===== src/rtl/ram_write_drain_2w.sv =====
// ram_write_drain_2w
//   Writer-side companion for a two-write-port synchronous RAM. It buffers
//   single-beat write requests in an in-order queue. It drains up to two of
//   them per cycle onto the RAM write ports: port 1 carries the older entry and
//   port 2 the newer one. After reset it first sweeps zeros into every RAM entry.
//
// Optional feature: define RAM_WQ_FWD_EN to add a write-forwarding search
//   (fwd_addr / fwd_hit / fwd_data) over the entries still in the queue.
//
// Ports
//   clk, reset            clock; synchronous active-high reset
//   in_valid/in_ready     producer handshake for one write request
//   in_addr, in_data      request address / data
//   drain_stall           suppress RAM writes this cycle (ignored during init sweep)
//   waddr1/wdata1/we1     RAM write port 1 (older entry)
//   waddr2/wdata2/we2     RAM write port 2 (newer entry)
//   init_done             init sweep finished, queue is operating
//   queue_empty           no pending writes
//   queue_count           number of pending writes
//   fwd_addr/fwd_hit/fwd_data   (RAM_WQ_FWD_EN only) newest pending write to fwd_addr
module ram_write_drain_2w #(
   parameter int BRAM_ADDR_WIDTH = 5,
   parameter int BRAM_DATA_WIDTH = 32,
   parameter int DATA_DEPTH      = 32,
   parameter int QUEUE_DEPTH     = 4
) (
   input  logic                             clk,
   input  logic                             reset,
   input  logic                             in_valid,
   output logic                             in_ready,
   input  logic [BRAM_ADDR_WIDTH-1:0]       in_addr,
   input  logic [BRAM_DATA_WIDTH-1:0]       in_data,
   input  logic                             drain_stall,
   output logic [BRAM_ADDR_WIDTH-1:0]       waddr1,
   output logic [BRAM_DATA_WIDTH-1:0]       wdata1,
   output logic                             we1,
   output logic [BRAM_ADDR_WIDTH-1:0]       waddr2,
   output logic [BRAM_DATA_WIDTH-1:0]       wdata2,
   output logic                             we2,
   output logic                             init_done,
   output logic                             queue_empty,
   output logic [$clog2(QUEUE_DEPTH):0]     queue_count
`ifdef RAM_WQ_FWD_EN
   ,
   input  logic [BRAM_ADDR_WIDTH-1:0]       fwd_addr,
   output logic                             fwd_hit,
   output logic [BRAM_DATA_WIDTH-1:0]       fwd_data
`endif
);

   localparam int AW = BRAM_ADDR_WIDTH;
   localparam int DW = BRAM_DATA_WIDTH;
   localparam int PW = $clog2(QUEUE_DEPTH);
   localparam int CW = PW + 1;
   localparam logic [AW-1:0] LAST_PAIR = AW'(DATA_DEPTH - 2);

   typedef enum logic {ST_INIT, ST_RUN} state_t;

   state_t          state_q, state_d;
   logic [AW-1:0]   init_ptr_q, init_ptr_d;
   logic [PW-1:0]   head_q, head_d;
   logic [PW-1:0]   tail_q, tail_d;
   logic [CW-1:0]   count_q, count_d;

   // Queue payload storage; only the pointers and count need reset.
   logic [AW-1:0]   mem_addr_q [QUEUE_DEPTH];
   logic [AW-1:0]   mem_addr_d [QUEUE_DEPTH];
   logic [DW-1:0]   mem_data_q [QUEUE_DEPTH];
   logic [DW-1:0]   mem_data_d [QUEUE_DEPTH];

   logic [PW-1:0]   head_p1;
   logic            push;
   logic [1:0]      pops;

   assign head_p1 = head_q + PW'(1);

   always_comb begin
      state_d    = state_q;
      init_ptr_d = init_ptr_q;
      head_d     = head_q;
      tail_d     = tail_q;
      count_d    = count_q;
      mem_addr_d = mem_addr_q;
      mem_data_d = mem_data_q;
      push       = 1'b0;
      pops       = 2'd0;
      in_ready   = 1'b0;
      we1        = 1'b0;
      we2        = 1'b0;
      waddr1     = mem_addr_q[head_q];
      wdata1     = mem_data_q[head_q];
      waddr2     = mem_addr_q[head_p1];
      wdata2     = mem_data_q[head_p1];

      if (!reset) begin
         case (state_q)
            ST_INIT: begin
               // Zero two consecutive RAM entries per cycle.
               we1        = 1'b1;
               we2        = 1'b1;
               waddr1     = init_ptr_q;
               waddr2     = init_ptr_q + AW'(1);
               wdata1     = '0;
               wdata2     = '0;
               init_ptr_d = init_ptr_q + AW'(2);
               if (init_ptr_q == LAST_PAIR) begin
                  state_d = ST_RUN;
               end
            end
            ST_RUN: begin
               // Ready depends only on the registered count, so a drain in the
               // same cycle does not open a slot early.
               in_ready = (count_q < CW'(QUEUE_DEPTH));
               push     = in_valid & in_ready;
               if (!drain_stall && count_q >= CW'(1)) begin
                  we1 = 1'b1;
               end
               if (!drain_stall && count_q >= CW'(2)) begin
                  we2 = 1'b1;
               end
               pops   = {1'b0, we1} + {1'b0, we2};
               head_d = head_q + PW'(pops);
               if (push) begin
                  mem_addr_d[tail_q] = in_addr;
                  mem_data_d[tail_q] = in_data;
                  tail_d             = tail_q + PW'(1);
               end
               count_d = count_q + CW'(push) - CW'(pops);
            end
            default: begin
               state_d = ST_INIT;
            end
         endcase
      end
   end

   assign init_done   = !reset && (state_q == ST_RUN);
   assign queue_empty = (count_q == '0);
   assign queue_count = count_q;

   always_ff @(posedge clk) begin
      if (reset) begin
         state_q    <= ST_INIT;
         init_ptr_q <= '0;
         head_q     <= '0;
         tail_q     <= '0;
         count_q    <= '0;
      end else begin
         state_q    <= state_d;
         init_ptr_q <= init_ptr_d;
         head_q     <= head_d;
         tail_q     <= tail_d;
         count_q    <= count_d;
      end
   end

   always_ff @(posedge clk) begin
      mem_addr_q <= mem_addr_d;
      mem_data_q <= mem_data_d;
   end

`ifdef RAM_WQ_FWD_EN
   // Walk from oldest to newest so the newest matching entry wins.
   always_comb begin
      logic [PW-1:0] idx;
      idx      = '0;
      fwd_hit  = 1'b0;
      fwd_data = '0;
      if (!reset && state_q == ST_RUN) begin
         for (int i = 0; i < QUEUE_DEPTH; i++) begin
            idx = head_q + PW'(i);
            if ((CW'(i) < count_q) && (mem_addr_q[idx] == fwd_addr)) begin
               fwd_hit  = 1'b1;
               fwd_data = mem_data_q[idx];
            end
         end
      end
   end
`endif

endmodule

===== config.mk =====
export PLATFORM = asap7
export DESIGN_NAME = ram_write_drain_2w
export DESIGN_NICKNAME = d
export VERILOG_FILES = /design/src/rtl/ram_write_drain_2w.sv
export SDC_FILE = /design/constraint.sdc
export NUM_CORES = 1
export LEC_CHECK = 0
export BUFFER_PORTS_ARGS = -buffer_cell BUFx4_ASAP7_75t_R
export CAP_MARGIN = 20
export CORE_UTILIZATION = 50
export CORNER = TC
export CTS_CLUSTER_SIZE = 30
export DETAILED_ROUTE_END_ITERATION = 12
export MAX_ROUTING_LAYER = M5
export PLACE_DENSITY = 0.72
export SKIP_LAST_GASP = 1
export SLEW_MARGIN = 20
export SYNTH_ARGS = -nofsm -noshare
export SYNTH_HDL_FRONTEND = slang
export SYNTH_SLANG_ARGS = --single-unit
export TNS_END_PERCENT = 1

===== constraint.sdc =====
# times in ps, capacitances in fF
create_clock -name clk -period 470 [get_ports clk]
set_input_delay 94 -clock clk [delete_from_list [all_inputs] [get_ports clk]]
set_output_delay 94 -clock clk [all_outputs]
set_load 10 [all_outputs]

==> results_dict.tcl, run 1 <==
set metrics [dict create \
    post-route-min-period_ps 475 \
    arrival_ps 381 \
    crit_start "head_q[0]$_SDFFE_PP0P_" \
    hpwlAfterDp_um 1780 \
    postCtsSetupRepairBufs 0 \
    hold_path_class "in -> reg" \
    drc 0 \
    cap_violations 0 \
    synthArstFlopShare_pct 0 \
    cts_tree "done" \
    core_um2 264 \
    num-fill-cells 1486 \
    clock.fmax_mhz 2110 \
    syn2layout_area_growth_pct 12.7 \
    r2r_start "state_q$_SDFF_PP0_" \
    die_h_um 18.4 \
    drt_iter0_drc 229 \
    status "finished with violations" \
    p_per_area_nw_per_um2 6540 \
    timing.final.crit_share_pct 101 \
    skew_ps 5.84 \
    wirelength_um 3030 \
    required_ps 376 \
    avgSynthCellArea_um2 0.119 \
    power.total_mw 0.989 \
    yosys.area.top_type "DFFHQNx1" \
    synth_area_um2 134 \
    worst_pin_slew_ps 182 \
    groute.usage.overall_pct 13.7 \
    cts-buffers-inserted 17 \
    io_buffers 122 \
    synth-seq-cells 160 \
    drive_above_1_share_pct 42.9 \
    synthDistinctLibCells 29 \
    finalInstanceArea_um2 151 \
    ys_seq_area_share_pct 34.7 \
    startpoint_type "register" \
    die_x_um 18.4 \
    cts_buffer_depth 2 \
    gp_congestion 0.572 \
    diodes 0 \
    relSlewSlack_pct 43.0 \
    ant_nets 0 \
    io_pins 123 \
    clk_latency_ps 85 \
    cts-root-buf "BUFx4" \
    hp-start "reset" \
    drv_slew 0 \
    path_max_fanout 49 \
    worstSetupPathType "reg -> out" \
    dpl_cell_area_um2 144 \
    setup_slack_ps -5.01 \
    finish.net_count 1224 \
    num_vias 10300 \
    violations "negative setup slack" \
    peakVddDrop_mv 2.58 \
    grt_pass1_vias 9353 \
    cp-end-kind "primary output" \
    cts-htree-levels 4 \
    leakagePower_nw 162 \
    finalSetupViolCount 4 \
    synth_top_area_share_pct 34.7 \
    synth_cells 1125 \
    first_pass_iters 4 \
    yosys_warnings 1 \
    rows 60 \
    clk_pin_slew_ps 18 \
    start_util_pct 50.8 \
    hold_slack_ps 35.0 \
    synthTopCellsByArea "DFFHQNx1, OA211x2, OA21x2, NAND2x1, OR3x1" \
    finalHoldViolations 0 \
    grt_max_degree 89 \
    clock-sinks 160 \
    avgRoutedWirePerCell_um 2.30 \
    grt_overflow_total 0 \
    die-area_um2 338 \
    yosys-top-cells-count "DFFHQNx1, NAND2x1, OA211x2, OA21x2, INVx1" \
    syn-num-nets 1166 \
    rsz0062_at_grt "true" \
    viasPerCell 7.81 \
    grt_pass1_wl_um 4670 \
    synthFlopType "DFFHQNx1" \
    synth.most_common_cell "DFFHQNx1" \
]
sequential cells by signal (all words and copies together) (netlist names):
name,flops
mem_addr_q,20
head_q,2
queue_count,3
mem_data_q,128
state_q,1
tail_q,2
init_ptr_q,4
layout make-up:
type                    instances  area [um2]  share of cell area (%)
clock buffers                  23        4.97                    3.29
clock inverters                 9        1.37                   0.906
inverters                     124        5.53                    3.65
multi-input cells             735        73.2                    48.4
flip-flops and latches        160        46.7                    30.9
well taps                     120        3.50                    2.31
repair buffers                145        16.1                    10.6
cell families after synthesis:
kind of cell	share of synthesized area, %
AOI/OAI and AO/OA	33.6
and+or+nand+nor	20.2
buffers and inverters	10.8
DFF	34.7
xor gates and xnor gates	0.717
placed cells by master, fill, tap and decap left out, drive strengths merged, types with 40 or more instances in the layout:
cell type and instances:
DFFHQN 160, OR3 80, OA211 144, AO21 96
NAND2 149, AOI21 40, OA21 144, AND3 42
BUF 168, INV 131
worst paths after layout:
check | depth (start not counted) | slack, ps | to
worst max-delay path | 6 | -5 | wdata2[31]
worst min-delay path | 2 | 35 | state_q$_SDFF_PP0_
worst max register to register | 5 | 93 | mem_data_q[87]$_DFFE_PP_
worst min register to register | 2 | 67 | mem_addr_q[17]$_DFFE_PP_
stage by stage:
step                setup WS (ps)  std cells  utilization, %  setup TNS (ps)
global placement             79.5       1281            54.5               0
floorplan                     122       1125               -               0
global route                -13.0       1316            57.3            -142
finish                      -5.01       1316            57.3           -7.70
detailed placement           77.1       1281            54.5               0
CTS                         -8.95       1313            56.9            -130
critical path: stages (launching register included):
cell      delay (ps)
DFFHQNx3          68
BUFx8             45
BUFx8             54
NAND2x1           11
OA211x2           36
OA21x2            28
BUFx4             37
layer usage:
metal,share of wire (%),wire (um),track usage (%)
M7,0,0,-
M6,0,0,-
M5,2.4,72,2.45
M4,8.5,258,2.27
M3,49,1470,21.1
M2,40,1230,25.4
timing repair:
action | in CTS | in global routing
gates cloned | 0 | 3
resized for setup | 3 | 11
setup endpoints to repair | 50 | 65
hold buffers | 0 | 0
power breakdown:
group	switching [mW]	internal [mW]
Combinational	0.0734	0.0648
Clock	0.173	0.234
Sequential	0.0161	0.428
Total	0.263	0.726
Power figures use the tool's default switching activity.
==> run 2: changes to the inputs <==
--- a/config.mk
+++ b/config.mk
@@ -5,6 +5,7 @@
 export SDC_FILE = /design/constraint.sdc
 export NUM_CORES = 1
 export LEC_CHECK = 0
+export ABC_AREA = 1
 export BUFFER_PORTS_ARGS = -buffer_cell BUFx4_ASAP7_75t_R
 export CAP_MARGIN = 20
 export CORE_UTILIZATION = 50
==> run 2 against run 1 <==
Compared with the run above: the run now ends clean; largest power group unchanged; non-clock buffer count increased by 1; critical endpoint is now wdata1[22]; first-iteration DRC count decreased by 49%; maximum frequency increased by 3.1%; largest cell class unchanged; synthesized cell count decreased by 4.7%; area after synthesis decreased by 1.6%.
==> results_dict.tcl, run 2 <==
set metrics [dict create \
    hold_path_class "in -> reg" \
    die-area_um2 333 \
    peakVddDrop_mv 2.47 \
    r2r_cells 7 \
    gp_congestion 0.577 \
    setup_tns_ps 0 \
    worst_pin_slew_ps 206 \
    switching_share_pct 27.0 \
    reg2reg_slack_ps 119 \
    avgSynthCellArea_um2 0.123 \
    rows 59 \
    synth_top_area_share_pct 35.3 \
    core_um2 258 \
    p_per_area_nw_per_um2 6760 \
    syn2layout_area_growth_pct 12.0 \
    avgRoutedWirePerCell_um 2.07 \
    hpwlAfterDp_um 1690 \
    clk_pin_slew_ps 17 \
    io_buffers 122 \
    seqCellArea_um2 46.7 \
    largestRegisters "mem_data_q: 128 flops, mem_addr_q: 20 flops, init_ptr_q: 4 flops" \
    mostFrequentLayoutCells "NOR2x1, DFFHQNx1, AO21x1, BUFx4, AO21x2" \
    synthArstFlopShare_pct 0 \
    cts_tree "done" \
    reg2reg_to "mem_data_q[38]$_DFFE_PP_" \
    grt_overflow_total 0 \
    num_vias 9095 \
    syn-num-nets 1113 \
    regMostFlops "mem_data_q" \
    finish.net_count 1196 \
    grt_pass1_vias 8409 \
    multi_input_area_um2 72.3 \
    synth-seq-cells 160 \
    dpl_cell_area_um2 141 \
    final_util_pct 57.4 \
    synth_cells 1072 \
    startpoint_type "register" \
    hold_buffers 0 \
    grt_max_degree 75 \
    grt_pass1_wl_um 4200 \
    viasPerCell 7.07 \
    diodes 0 \
    cp-end-kind "primary output" \
    clock-sinks 160 \
    relSlewSlack_pct 35.5 \
    cts-root-buf "BUFx4" \
    synthDistinctLibCells 34 \
    finalInstanceArea_um2 148 \
    crit_start "head_q[1]$_SDFFE_PP0P_" \
    internal_power_mw 0.731 \
    clock.fmax_mhz 2170 \
    drive_above_1_share_pct 34.2 \
    post-route-min-period_ps 461 \
    status "completed" \
    setup_slack_ps 9.34 \
    yosys-top-cells-count "NOR2x1, DFFHQNx1, AO21x1" \
    synth.most_common_cell "NOR2x1" \
    yosys_warnings 1 \
    drt_iter0_drc 116 \
    required_ps 376 \
    crit_end "wdata1[22]" \
    dpl_worst_slack_ps 72.1 \
    cts-buffers-inserted 17 \
    skew_ps 5.62 \
    io_pins 123 \
    ys_seq_area_share_pct 35.3 \
    num-fill-cells 1415 \
    drv_slew 0 \
    first_pass_iters 3 \
    ant_nets 0 \
    combPwrFrac_pct 15.4 \
    cap_violations 0 \
    largest_reg_flops 128 \
    groute.usage.overall_pct 12.4 \
    timing.final.crit_share_pct 98.0 \
    finalSetupViolCount 0 \
    path_max_fanout 41 \
    wirelength_um 2660 \
    synthTopCellsByArea "DFFHQNx1, NOR2x1, AO21x1, AO21x2, OA21x2" \
    leakagePower_nw 152 \
    rsz0062_at_grt "true" \
    arrival_ps 367 \
    die_x_um 18.3 \
    final_common_cell "NOR2x1" \
    clk_latency_ps 85 \
    power_frac_clock_pct 42.0 \
    die_h_um 18.3 \
    synth_area_um2 132 \
    synthFlopType "DFFHQNx1" \
    power.total_mw 1.00 \
    drc 0 \
    cts-htree-levels 4 \
    finalHoldViolations 0 \
    power_frac_seq_pct 42.6 \
    cts_buffer_depth 2 \
    power_switching_mw 0.270 \
    yosys.area.top_type "DFFHQNx1" \
    worstSetupPathType "reg -> out" \
    start_util_pct 51.2 \
    r2r_start "queue_count[2]$_SDFFE_PP0P_" \
]
[run 2: cell count changes after synthesis, sizes merged, moves of 31 or more]
cell / previous run / this run
NOR2: 8 / 230
INV: 124 / 87
OR3: 80 / 5
AO22: 0 / 31
AO21: 96 / 271
AND3: 42 / 10
OA211: 144 / 3
NAND2: 149 / 48
OA21: 144 / 73
[run 2: cell type report]
type                            instances  share of cell area (%)
Inverter                               87                    2.65
Tap cell                              118                    2.32
Clock buffer                           23                    3.58
Timing Repair Buffer                  146                    10.2
Multi-Input combinational cell        743                    48.8
Clock inverter                          9                   0.906
Sequential cell                       160                    31.5
[run 2: power by group through the flow]
| stage | clock (mW) | combinational, mW | sequential [mW] |
|---|---|---|---|
| final | 0.420 | 0.154 | 0.427 |
| after global routing | 0.435 | 0.159 | 0.427 |
| after CTS | 0.424 | 0.155 | 0.427 |
| after detailed placement | 0 | 0.155 | 0.440 |
| after global placement | 0 | 0.155 | 0.440 |
| after floorplan | 0 | 0.111 | 0.439 |
[run 2: metal layers]
layer | wire, um | global-route usage (%)
M3 | 1250 | 18.7
M5 | 63 | 2.31
M4 | 195 | 1.97
M2 | 1150 | 23.7
M6 | 0 | -
M7 | 0 | -
[run 2: through the flow]
stage | hold slack, ps | std cells
final | 35.3 | 1286
after global routing | 31.2 | 1286
after CTS | 31.6 | 1284
after detailed placement | 58.7 | 1250
after global placement | 58.4 | 1250
after floorplan | 56.1 | 1072
[run 2: repair_timing]
item | CTS | global route
gates resized for setup | 7 | 6
setup buffers | 2 | 2
cloned | 0 | 0
pin swaps | 0 | 1
setup endpoints to repair | 72 | 52
[run 2: cells by family after synthesis]
family	synth area share, %
AND/OR/NAND/NOR	21.1
AO/OA/AOI/OAI	33.3
XOR/XNOR	0.243
flip-flops	35.3
buffers and inverters	10.0
[run 2: how the worst min path moves through the flow]
stage / from / depth (start not counted) / endpoint / slack, ps
after detailed placement: init_ptr_q[4]$_SDFFE_PP0N_ / 1 / init_ptr_q[4]$_SDFFE_PP0N_ / 59
after global routing: reset / 2 / init_ptr_q[4]$_SDFFE_PP0N_ / 31
final: reset / 2 / init_ptr_q[4]$_SDFFE_PP0N_ / 35
after global placement: init_ptr_q[4]$_SDFFE_PP0N_ / 1 / init_ptr_q[4]$_SDFFE_PP0N_ / 58
after CTS: reset / 2 / init_ptr_q[4]$_SDFFE_PP0N_ / 32
after floorplan: init_ptr_q[4]$_SDFFE_PP0N_ / 1 / init_ptr_q[4]$_SDFFE_PP0N_ / 56
[run 2: worst max-delay path: stages, from the launching register on]
cell and delay (ps):
DFFHQNx2 73, INVx3 17, BUFx4f 42, NOR2x1 30, AO21x1 29, NAND2x1 13
AOI21x1 13, BUFx4 43
==> run 3: changes to the inputs <==
--- a/config.mk
+++ b/config.mk
@@ -14,6 +14,7 @@
 export DETAILED_ROUTE_END_ITERATION = 12
 export MAX_ROUTING_LAYER = M5
 export PLACE_DENSITY = 0.72
+export SETUP_SLACK_MARGIN = 40.0
 export SKIP_LAST_GASP = 1
 export SLEW_MARGIN = 20
 export SYNTH_ARGS = -nofsm -noshare
==> run 3 against run 2 <==
Compared with the run above: worst setup slack better by 32 ps; global-route usage rose by 0.33 points; first-iteration DRC count is 5.2% higher; core utilization up 0.89 points; count of clock-buffer cells in the layout did not move; cell count grew 0.62%; routed wire length increased by 2.7%; non-clock buffer count rose by 8; register-to-register slack barely moved.
==> results_dict.tcl, run 3 (synthesized netlist as in run 2, its figures left out) <==
set metrics [dict create \
    status "completed" \
    die_x_um 18.3 \
    viasPerCell 7.09 \
    leakagePower_nw 159 \
    required_ps 376 \
    clock.fmax_mhz 2330 \
    largest_reg_flops 128 \
    path_max_fanout 41 \
    cts-htree-levels 4 \
    hold_buffers 0 \
    grt_overflow_total 0 \
    drt_iter0_drc 122 \
    grt_pass1_vias 8508 \
    gp_congestion 0.577 \
    io_buffers 122 \
    diodes 0 \
    finalHoldViolations 0 \
    avgRoutedWirePerCell_um 2.11 \
    multi_input_area_um2 72.4 \
    regMostFlops "mem_data_q" \
    skew_ps 5.48 \
    syn2layout_area_growth_pct 13.8 \
    cap_violations 0 \
    cp-end-kind "primary output" \
    rsz0062_at_grt "true" \
    num-fill-cells 1405 \
    groute.usage.overall_pct 12.8 \
    seqCellArea_um2 46.7 \
    drive_above_1_share_pct 34.9 \
    arrival_ps 335 \
    drv_slew 0 \
    final_common_cell "NOR2x1" \
    post-route-min-period_ps 429 \
    mostFrequentLayoutCells "NOR2x1, DFFHQNx1, AO21x1, AO21x2, BUFx4" \
    rows 59 \
    hpwlAfterDp_um 1690 \
    hold_slack_ps 35.1 \
    clock-sinks 160 \
    core_um2 258 \
    setup_tns_ps 0 \
    largestRegisters "mem_data_q: 128 flops, mem_addr_q: 20 flops, init_ptr_q: 4 flops" \
    startpoint_type "register" \
    first_pass_iters 3 \
    drc 0 \
    cts-root-buf "BUFx4" \
    ant_nets 0 \
    grt_max_degree 75 \
    cts_tree "done" \
    clk_latency_ps 84 \
    clk_pin_slew_ps 17 \
    peakVddDrop_mv 2.48 \
    worstSetupPathType "reg -> out" \
    wirelength_um 2730 \
    grt_pass1_wl_um 4290 \
    cts-buffers-inserted 17 \
    cts_buffer_depth 2 \
    relSlewSlack_pct 36.0 \
    timing.final.crit_share_pct 91.3 \
    io_pins 123 \
    finish.net_count 1204 \
    start_util_pct 51.2 \
    num_vias 9180 \
    die-area_um2 333 \
    worst_pin_slew_ps 205 \
    hold_path_class "in -> reg" \
    die_h_um 18.3 \
    p_per_area_nw_per_um2 6680 \
    finalSetupViolCount 0 \
]
## run 3: cell type report
cell class                      instances  area share [%]
Clock buffer                           23            3.52
Clock inverter                          9           0.892
Inverter                               87            2.67
Multi-Input combinational cell        743            48.2
Sequential cell                       160            31.1
Tap cell                              118            2.29
Timing Repair Buffer                  154            11.4
## run 3: worst max-delay path, stage by stage (launching register included)
cell      delay [ps]
DFFHQNx2          75
INVx4             23
BUFx12f           28
NOR2x1            21
AO21x1            27
NAND2x1           13
AOI21x1           13
BUFx4             41
## run 3: report_power, final
part	leakage, nW	internal, mW	switching (mW)
clock network	9.24	0.250	0.171
logic	115	0.0657	0.0897
registers	34.5	0.416	0.0111
total	159	0.732	0.271
## run 3: final timing paths
path,startpoint,to,slack [ps],cells past startpoint
max,head_q[1]$_SDFFE_PP0P_,wdata1[22],41,7
min,reset,init_ptr_q[4]$_SDFFE_PP0N_,35,2
max reg2reg,queue_count[2]$_SDFFE_PP0P_,mem_data_q[38]$_DFFE_PP_,120,7
min reg2reg,init_ptr_q[4]$_SDFFE_PP0N_,init_ptr_q[4]$_SDFFE_PP0N_,60,1
## run 3: per-layer routing
| metal | GRT usage, % | wire, um | vias to the layer above |
|---|---|---|---|
| M7 | - | 0 | - |
| M6 | - | 0 | 0 |
| M5 | 2.31 | 62 | 0 |
| M4 | 1.86 | 197 | 74 |
| M3 | 19.5 | 1310 | 419 |
| M2 | 24.2 | 1160 | 4948 |
| M1 | - | - | 3739 |
## run 3: stage by stage
step	util (%)	cells	power, mW	area, um2	worst slack (ps)
final	58.2	1294	1.00	150	41.0
after global routing	58.2	1294	1.02	150	29.5
after CTS	58.1	1294	1.01	150	36.9
after detailed placement	54.6	1250	0.595	141	72.1
after global placement	54.6	1250	0.595	141	73.9
after floorplan	-	1072	0.550	132	113
## run 3: timing repair
action,in CTS,in global routing
setup buffers,10,0
endpoints found under the setup margin,74,74
resized for setup,53,14
gates cloned,2,0
pin swaps,1,1
